[src/rtl/usb_rx_deserializer.sv]
// Full-speed USB receive front end: line decode, NRZI, SYNC detect, bit destuff, LSB-first bytes, EOP check.
// Define USB_RX_BABBLE_CHECK_EN to abort packets longer than MAX_BYTES with error code 6.
//
// state   | meaning
// IDLE    | bus idle, waiting for the first K of SYNC
// SYNC    | counting decoded zeros until the terminating one
// DATA    | destuffing and assembling bytes
// EOP     | counting SE0 bit times, waiting for the closing J
// ABORT   | error reported, waiting for SE0->J or 8 idle J samples
module usb_rx_deserializer #(
    parameter int SYNC_MIN_ZEROS = 5,
    parameter int EOP_MAX_SE0    = 3,
    parameter int MAX_BYTES      = 1026
) (
    input  logic       clk,
    input  logic       nRST,
    input  logic       sample_valid,
    input  logic       dp,
    input  logic       dm,
    output logic       byte_valid,
    output logic [7:0] data_out,
    output logic       packet_done,
    output logic       rx_active,
    output logic       rx_error,
    output logic [2:0] err_code
);

`ifdef USB_RX_BABBLE_CHECK_EN
    localparam bit BABBLE_EN  = 1'b1;
    localparam int BYTE_CNT_W = 11;
`else
    localparam bit BABBLE_EN  = 1'b0;
    localparam int BYTE_CNT_W = 1;
`endif
    localparam int SE0_CNT_W = $clog2(EOP_MAX_SE0 + 2);

    localparam logic [2:0] ERR_SYNC   = 3'd1;
    localparam logic [2:0] ERR_STUFF  = 3'd2;
    localparam logic [2:0] ERR_ALIGN  = 3'd3;
    localparam logic [2:0] ERR_EOP    = 3'd4;
    localparam logic [2:0] ERR_SE1    = 3'd5;
    localparam logic [2:0] ERR_BABBLE = 3'd6;

    typedef enum logic [2:0] {
        S_IDLE,
        S_SYNC,
        S_DATA,
        S_EOP,
        S_ABORT
    } state_t;

    state_t                 state, state_nxt;
    logic                   prev_j, prev_j_nxt;
    logic [2:0]             zero_cnt, zero_cnt_nxt;
    logic [2:0]             ones_cnt, ones_cnt_nxt;
    logic [2:0]             bit_cnt, bit_cnt_nxt;
    logic [BYTE_CNT_W-1:0]  byte_cnt, byte_cnt_nxt;
    logic [7:0]             shift_reg, shift_nxt;
    logic [SE0_CNT_W-1:0]   se0_cnt, se0_cnt_nxt;
    logic [2:0]             abort_j, abort_j_nxt;
    logic                   abort_se0, abort_se0_nxt;
    logic                   byte_valid_nxt, packet_done_nxt, rx_active_nxt, rx_error_nxt;
    logic [7:0]             data_out_nxt;
    logic [2:0]             err_code_nxt;
    logic                   abort_req;
    logic [2:0]             abort_code;

    logic line_j, line_k, line_se0, line_se1, nrzi_bit, babble_hit;

    assign line_j   =  dp & ~dm;
    assign line_k   = ~dp &  dm;
    assign line_se0 = ~dp & ~dm;
    assign line_se1 =  dp &  dm;
    // prev_j holds dp of the last J/K sample, so equal dp means no transition
    assign nrzi_bit   = (dp == prev_j);
    assign babble_hit = BABBLE_EN && (int'(byte_cnt) == MAX_BYTES);

    always_comb begin
        state_nxt       = state;
        prev_j_nxt      = prev_j;
        zero_cnt_nxt    = zero_cnt;
        ones_cnt_nxt    = ones_cnt;
        bit_cnt_nxt     = bit_cnt;
        byte_cnt_nxt    = byte_cnt;
        shift_nxt       = shift_reg;
        se0_cnt_nxt     = se0_cnt;
        abort_j_nxt     = abort_j;
        abort_se0_nxt   = abort_se0;
        data_out_nxt    = data_out;
        rx_active_nxt   = rx_active;
        err_code_nxt    = err_code;
        byte_valid_nxt  = 1'b0;
        packet_done_nxt = 1'b0;
        rx_error_nxt    = 1'b0;
        abort_req       = 1'b0;
        abort_code      = 3'd0;

        if (sample_valid) begin
            if (line_j || line_k) begin
                prev_j_nxt = line_j;
            end

            case (state)
                S_IDLE: begin
                    if (line_k) begin
                        state_nxt    = S_SYNC;
                        zero_cnt_nxt = 3'd1;
                    end
                end

                S_SYNC: begin
                    if (line_se0) begin
                        state_nxt = S_IDLE;
                    end else if (line_se1) begin
                        abort_req  = 1'b1;
                        abort_code = ERR_SE1;
                    end else if (!nrzi_bit) begin
                        if (zero_cnt != 3'd7) begin
                            zero_cnt_nxt = zero_cnt + 3'd1;
                        end
                    end else if (int'(zero_cnt) >= SYNC_MIN_ZEROS) begin
                        state_nxt     = S_DATA;
                        rx_active_nxt = 1'b1;
                        bit_cnt_nxt   = '0;
                        ones_cnt_nxt  = '0;
                        byte_cnt_nxt  = '0;
                    end else begin
                        abort_req  = 1'b1;
                        abort_code = ERR_SYNC;
                    end
                end

                S_DATA: begin
                    if (line_se0) begin
                        state_nxt   = S_EOP;
                        se0_cnt_nxt = SE0_CNT_W'(1);
                    end else if (line_se1) begin
                        abort_req  = 1'b1;
                        abort_code = ERR_SE1;
                    end else if (ones_cnt == 3'd6) begin
                        if (nrzi_bit) begin
                            abort_req  = 1'b1;
                            abort_code = ERR_STUFF;
                        end else begin
                            ones_cnt_nxt = '0;
                        end
                    end else begin
                        shift_nxt    = {nrzi_bit, shift_reg[7:1]};
                        ones_cnt_nxt = nrzi_bit ? ones_cnt + 3'd1 : 3'd0;
                        if (bit_cnt == 3'd7) begin
                            bit_cnt_nxt = '0;
                            if (babble_hit) begin
                                abort_req  = 1'b1;
                                abort_code = ERR_BABBLE;
                            end else begin
                                byte_valid_nxt = 1'b1;
                                data_out_nxt   = {nrzi_bit, shift_reg[7:1]};
                                if (BABBLE_EN) begin
                                    byte_cnt_nxt = byte_cnt + BYTE_CNT_W'(1);
                                end else begin
                                    byte_cnt_nxt = '1;
                                end
                            end
                        end else begin
                            bit_cnt_nxt = bit_cnt + 3'd1;
                        end
                    end
                end

                S_EOP: begin
                    if (line_se0) begin
                        if (int'(se0_cnt) >= EOP_MAX_SE0) begin
                            abort_req  = 1'b1;
                            abort_code = ERR_EOP;
                        end else begin
                            se0_cnt_nxt = se0_cnt + SE0_CNT_W'(1);
                        end
                    end else if (line_j) begin
                        state_nxt     = S_IDLE;
                        rx_active_nxt = 1'b0;
                        if (bit_cnt != 3'd0 || byte_cnt == '0) begin
                            rx_error_nxt = 1'b1;
                            err_code_nxt = ERR_ALIGN;
                        end else begin
                            packet_done_nxt = 1'b1;
                        end
                    end else begin
                        abort_req  = 1'b1;
                        abort_code = ERR_EOP;
                    end
                end

                S_ABORT: begin
                    if (line_j) begin
                        abort_se0_nxt = 1'b0;
                        if (abort_se0 || abort_j == 3'd7) begin
                            state_nxt   = S_IDLE;
                            abort_j_nxt = '0;
                        end else begin
                            abort_j_nxt = abort_j + 3'd1;
                        end
                    end else begin
                        abort_j_nxt   = '0;
                        abort_se0_nxt = line_se0;
                    end
                end

                default: state_nxt = S_IDLE;
            endcase

            // the sample that triggered the abort already counts toward the exit condition
            if (abort_req) begin
                state_nxt     = S_ABORT;
                rx_error_nxt  = 1'b1;
                err_code_nxt  = abort_code;
                rx_active_nxt = 1'b0;
                abort_se0_nxt = line_se0;
                abort_j_nxt   = line_j ? 3'd1 : 3'd0;
            end
        end
    end

    always_ff @(posedge clk) begin
        if (nRST) begin
            state       <= S_IDLE;
            prev_j      <= 1'b1;
            zero_cnt    <= '0;
            ones_cnt    <= '0;
            bit_cnt     <= '0;
            byte_cnt    <= '0;
            shift_reg   <= '0;
            se0_cnt     <= '0;
            abort_j     <= '0;
            abort_se0   <= 1'b0;
            byte_valid  <= 1'b0;
            data_out    <= '0;
            packet_done <= 1'b0;
            rx_active   <= 1'b0;
            rx_error    <= 1'b0;
            err_code    <= '0;
        end else begin
            state       <= state_nxt;
            prev_j      <= prev_j_nxt;
            zero_cnt    <= zero_cnt_nxt;
            ones_cnt    <= ones_cnt_nxt;
            bit_cnt     <= bit_cnt_nxt;
            byte_cnt    <= byte_cnt_nxt;
            shift_reg   <= shift_nxt;
            se0_cnt     <= se0_cnt_nxt;
            abort_j     <= abort_j_nxt;
            abort_se0   <= abort_se0_nxt;
            byte_valid  <= byte_valid_nxt;
            data_out    <= data_out_nxt;
            packet_done <= packet_done_nxt;
            rx_active   <= rx_active_nxt;
            rx_error    <= rx_error_nxt;
            err_code    <= err_code_nxt;
        end
    end

endmodule

[config.mk]
export PLATFORM = ihp-sg13g2
export DESIGN_NAME = usb_rx_deserializer
export DESIGN_NICKNAME = d
export VERILOG_FILES = /design/src/rtl/usb_rx_deserializer.sv
export SDC_FILE = /design/constraint.sdc
export NUM_CORES = 1
export LEC_CHECK = 0
export BUFFER_PORTS_ARGS = -buffer_cell sg13g2_buf_4
export CAP_MARGIN = 10
export CORE_ASPECT_RATIO = 0.75
export CORE_UTILIZATION = 61
export CTS_BUF_LIST = sg13g2_buf_2 sg13g2_buf_4 sg13g2_buf_8
export DETAILED_ROUTE_END_ITERATION = 10
export HOLD_SLACK_MARGIN = 0.1
export PLACE_DENSITY = 0.85
export SYNTH_ARGS = -nofsm -noshare
export SYNTH_HDL_FRONTEND = slang
export SYNTH_SLANG_ARGS = --single-unit
[constraint.sdc]
create_clock -name clk -period 2.2 [get_ports clk]
set_clock_uncertainty 0.2 [all_clocks]
set_input_delay 0.44 -clock clk [delete_from_list [all_inputs] [get_ports clk]]
set_output_delay 0.44 -clock clk [all_outputs]
set_load 0.02 [all_outputs]
==> out/results.txt, run 1 <==
Slew Viols, Final: 0
CP top delay family: compound AO/OA/AOI/OAI gates
P per Cell Area: 289 nW/um^2
max-fanout violation count: 0
Initial Util: 63.7%
Final Util: 72.6%
first-pass GRT wire length: 13,100 um
number of global-route vias before repair: 2,210
final setup vio count: 0
startpoint types: register
relative max-transition margin: 87.6%
Worst Hold Slack: 98.4 ps
die height: 110 um
worst-margin pin slew: 310 ps
max cap viols: 0
fraction of layout cells with a size suffix above 1: 9.21%
Port Buffers: 19
distinct cell type count after synthesis: 35
Tap Cells: 0
worst skew pair latency: 230 ps
CTS Root Cell: buf_4
CTS max path bufs: 2
GRT Util Overall: 7.73%
First-pass DRT Iterations: 4
Placer Congestion: 0.489
Setup WS post-layout: 314 ps
vias per cell: 5.82
die width: 134 um
leakage: 0.145 uW
Core ar.: 7100 sq um
critical path arrival: 1790 ps
number of buffers inserted by hold repair at cts: 1
Slowest Stage Delay on Critical Path: 290 ps
Mapped Area: 4520 sq um
Placed Cells: 354
Nets: 371
slowest CP cell: or4_1
Max VDD drop: 2.55 mV
top cells by area, synth: dfrbpq_1, a21oi_1, nand2_1
row count: 19
initial antenna violation count: 0
# diodes: 0
Initial DRC Count: 194
Crit Path Class: reg -> reg
sequential share of the synthesized area: 46.6%
RSZ-0062 raised after global routing: false
Remaining DRCs: 0
cts bufs inserted: 9
Post-CTS Setup Bufs: 0
die area: 14,700 sq um
CP max FO: 7
WL final: 7760 um
CTS resizes: 0
Final Hold Vio Count: 0
largest net degree at the start of global routing: 9
Crit path required time: 2110 ps
final cell count without fillers: 369
io pins: 20
antenna-violating nets left: 0
HPWL after detailed placement: 6110 um
CTS H-Tree Depth: 3
CP bufs+invs: 1
top-area cell type share of the netlist area: 46.6%
post-synthesis register bit count: 43
Fmax: 530 MHz
area leader, netlist: dfrbpq_1
Syn-to-layout area delta: 14.0%
syn_area_per_cell: 15.6 sq um
max reg flops: 8
crit-path most repeated cell: o21ai_1
CTS tree: done
Final Cycle Share: 85.7%
final worst path period need: 1890 ps
GRT Residual Overflow: 0
status: finished clean
most frequent cells in the layout: dfrbpq_1, tiehi, a21oi_1, nand2_1, buf_4
routed len/inst: 21.0 um
Reg clk slew, reported paths: 50 ps
Post-synth top flop: dfrbpq_1
TritonCTS Sinks: 43
worst-path cell chain: buf_1, o21ai_1, a21oi_1, or4_1, and2_2, o21ai_1, mux2_1
Post-Synthesis Cells: 290
Syn. warnings: 1
hold crit path type: reg -> reg
TNS Setup: 0 ps
vias: 2,147
pre-CTS setup slack: 123 ps
CP endpoint kind: register
## report_power, final
| group | internal (uW) | switching (uW) |
|---|---|---|
| clock network | 157 | 178 |
| logic | 31.2 | 57.5 |
| registers | 1060 | 5.39 |
## stage by stage
stage / power, uW / area (sq um)
finish: 1490 / 5150
global route: 1530 / 5150
detailed placement: 1160 / 4980
floorplan: 1150 / 4830
CTS: 1490 / 5150
global placement: 1160 / 4980
## synthesized netlist by cell type (all sizes together) (5+ instances only)
library cell  count
a21oi            40
a22oi             5
and2              5
buf              14
dfrbpq           43
inv              13
mux2              5
nand2            39
nand2b           17
nand3             6
nand3b            5
nor2             25
nor2b             7
nor3              9
o21ai            21
## metal layers
metal / vias up / track usage, % / part of all wire, % / wire (um)
Metal1: 1140 / - / - / -
Metal2: 944 / 20.0 / 53 / 4140
Metal3: 63 / 11.8 / 43 / 3330
Metal4: 0 / 0 / 3.7 / 284
Metal5: - / 0 / 0 / 0
## worst min-delay path, cell delays in order, from the launching register on
cell	delay (ps)
dfrbpq_1	190
a21oi_1	50
nor2_1	40
## path summary, 6_finish.rpt
kind | startpoint | endpoint | slack [ps] | depth (start not counted)
setup reg to reg | state[1] | err_code[2] | 310 | 7
hold reg to reg | byte_cnt | byte_cnt | 100 | 2
hold / removal | byte_cnt | byte_cnt | 100 | 2
setup / recovery | state[1] | err_code[2] | 310 | 7
## layout make-up
type                    count  area, sq um
flip-flops and latches     43         2110
multi-input cells         218         2080
fillers                   330         1950
repair buffers             38          423
tie cells                  43          312
clock buffers               9          131
inverters                  13         72.6
clock inverters             5         27.2
## logic make-up (layout without fill, tap and decap cells)
family                 count (synthesis)  count (layout)  synth area share, %
AO/OA/AOI/OAI                         73              73                 15.6
XOR/XNOR                               5               5                 1.61
multiplexers                           5               5                 2.01
buffers and inverters                 28              65                 7.22
AND/OR/NAND/NOR                      135             135                 26.8
flip-flops                            43              43                 46.6
other                                  1              43                0.161
(Power assumes the default switching activity.)
==> run 2, diff against run 1 <==
--- a/config.mk
+++ b/config.mk
@@ -13,6 +13,7 @@
 export DETAILED_ROUTE_END_ITERATION = 10
 export HOLD_SLACK_MARGIN = 0.1
 export PLACE_DENSITY = 0.85
+export REMOVE_ABC_BUFFERS = 1
 export SYNTH_ARGS = -nofsm -noshare
 export SYNTH_HDL_FRONTEND = slang
 export SYNTH_SLANG_ARGS = --single-unit
==> run 2 against run 1 <==
Net effect: clock power barely moved; combinational power fell by 2.4%; count of clock-buffer cells in the layout is the same; utilization is 0.26 points higher; non-clock buffer count increased by 1; worst setup slack gained 87 ps; sequential share of layout area down 0.14 points; design area increased by 0.35%; critical path depth unchanged.
==> out/results.txt, run 2 (synthesis gave the netlist of run 1 again) <==
status: finished clean
Power Internal: 1250 uW (about the same)
HPWL after detailed placement: 5660 um (-7.3%)
row count: 19 (unchanged)
GRT Residual Overflow: 0 (unchanged)
RSZ-0062 raised after global routing: false
routed len/inst: 19.8 um (-5.6%)
TritonCTS Sinks: 43 (unchanged)
relative max-transition margin: 88.3% (+0.65 points)
Slowest Stage Delay on Critical Path: 240 ps (-50 ps)
Remaining DRCs: 0 (unchanged)
placed standard-cell area: 4980 sq um (about the same)
First-pass DRT Iterations: 4 (unchanged)
CTS Root Cell: buf_4
number of global-route vias before repair: 2,172 (-1.7%)
CTS max path bufs: 2 (unchanged)
P per Cell Area: 288 nW/um^2 (-0.34%)
Reg clk slew, reported paths: 40 ps (about the same)
Worst Hold Slack: 95.8 ps (-2.62 ps)
leakage: 0.147 uW (+1.1%)
Fmax: 556 MHz (+4.8%)
Clk pwr share: 22.7% (+0.2 points)
Slew Viols, Final: 0 (unchanged)
fraction of layout cells with a size suffix above 1: 9.46% (+0.25 points)
combinational power share: 5.8% (-0.2 points)
critical path arrival: 1710 ps (-80 ps)
vias per cell: 5.72 (-1.7%)
startpoint types: register
max-fanout violation count: 0 (unchanged)
GRT Util Overall: 7.51% (-0.21 points)
Nets: 372 (+0.27%)
cts bufs inserted: 9 (unchanged)
die height: 110 um (unchanged)
Final Hold Vio Count: 0 (unchanged)
initial antenna violation count: 0 (unchanged)
TNS Setup: 0 ps (unchanged)
Post-CTS Setup Bufs: 0 (unchanged)
die area: 14,700 sq um (unchanged)
io pins: 20 (unchanged)
final setup vio count: 0 (unchanged)
final instance area: 5170 sq um (+0.35%)
Core ar.: 7100 sq um (unchanged)
slowest CP cell: dfrbpq_1
Tap Cells: 0 (unchanged)
Switch Pwr: 241 uW (about the same)
largest net degree at the start of global routing: 9 (unchanged)
final worst path period need: 1800 ps (-86.6 ps)
WL final: 7340 um (-5.3%)
Port Buffers: 19 (unchanged)
Initial DRC Count: 169 (-13%)
worst-path cell chain: buf_1, nand2b_2, nor4_1, or4_1, a21oi_1, nor2_1, mux2_1
max reg flops: 8 (unchanged)
Syn-to-layout area delta: 14.4%
max cap viols: 0 (unchanged)
first-pass GRT wire length: 12,700 um (-3.1%)
Crit path required time: 2110 ps (about the same)
vias: 2,116 (-1.4%)
pre-CTS setup slack: 207 ps (+83.1 ps)
Placer Congestion: 0.464 (-5.0%)
Setup WS post-layout: 401 ps (+86.6 ps)
CP max FO: 7 (unchanged)
CTS resizes: 0 (unchanged)
hold crit path type: reg -> reg
Initial Util: 63.7% (unchanged)
Crit Path Class: reg -> reg
# diodes: 0 (unchanged)
most frequent cells in the layout: dfrbpq_1, tiehi, a21oi_1, nand2_1, buf_4
Switching Fraction: 16.2% (about the same)
Max VDD drop: 3.27 mV (+28%)
worst-margin pin slew: 294 ps (-16.2 ps)
CTS tree: done
Seq pwr share: 71.5% (about the same)
CTS H-Tree Depth: 3 (unchanged)
worst skew pair latency: 230 ps (about the same)
die width: 134 um (unchanged)
antenna-violating nets left: 0 (unchanged)
Final Cycle Share: 81.8% (-3.9 points)
CP endpoint kind: register
-- run 2: cell count changes in the layout (fill, tap and decap cells not counted) --
cell	change
dlygate4sd3_1	+1
buf_2	+1
buf_1	-1
-- run 2: worst max-delay path, delay by kind of cell (launching register included) --
kind	cells	cell delay [ps]
and+or+nand+nor	4	760
AOI/OAI and AO/OA	1	120
DFF	1	240
muxes	1	200
buffers and inverters	1	160
-- run 2: path summary, 6_finish.rpt --
check                           slack (ps)  cells past startpoint     endpoint   startpoint
worst max-delay path                   400                      7    abort_se0     state[0]
worst min-delay path                   100                      2  err_code[0]  err_code[0]
worst max register to register         400                      7    abort_se0     state[0]
worst min register to register         100                      2  err_code[0]  err_code[0]
-- run 2: per-stage QoR --
stage	cells	util, %	power (uW)
after floorplan	317	-	1130
after global placement	354	70.1	1160
after detailed placement	354	70.1	1160
after CTS	370	72.8	1500
after global routing	370	72.8	1540
final	370	72.8	1490
-- run 2: final cells by class --
type                    instances  area [sq um]
fillers                       313          1930
inverters                      13          72.6
clock inverters                 5          27.2
clock buffers                   9           131
repair buffers                 39           441
tie cells                      43           312
multi-input cells             218          2080
flip-flops and latches         43          2110
-- run 2: per-layer routing --
| metal | vias to the layer above | share of wire [%] | routed length (um) | track usage, % |
|---|---|---|---|---|
| Metal3 | 44 | 45 | 3270 | 11.6 |
| Metal1 | 1144 | - | - | - |
| Metal5 | - | 0 | 0 | 0 |
| Metal2 | 928 | 52 | 3820 | 19.1 |
| Metal4 | 0 | 3.4 | 251 | 0.188 |
-- run 2: timing repair --
item                                    CTS  global route
hold buffers                              2             0
endpoints found under the hold margin     2             0
endpoints found under the setup margin    0             0
-- run 2: power by group through the flow --
stage	clock network, uW	logic (uW)	registers [uW]
after floorplan	0	48.9	1080
after global routing	380	97.0	1060
final	338	86.6	1070
after detailed placement	0	83.8	1080
after CTS	348	84.0	1070
after global placement	0	82.7	1080
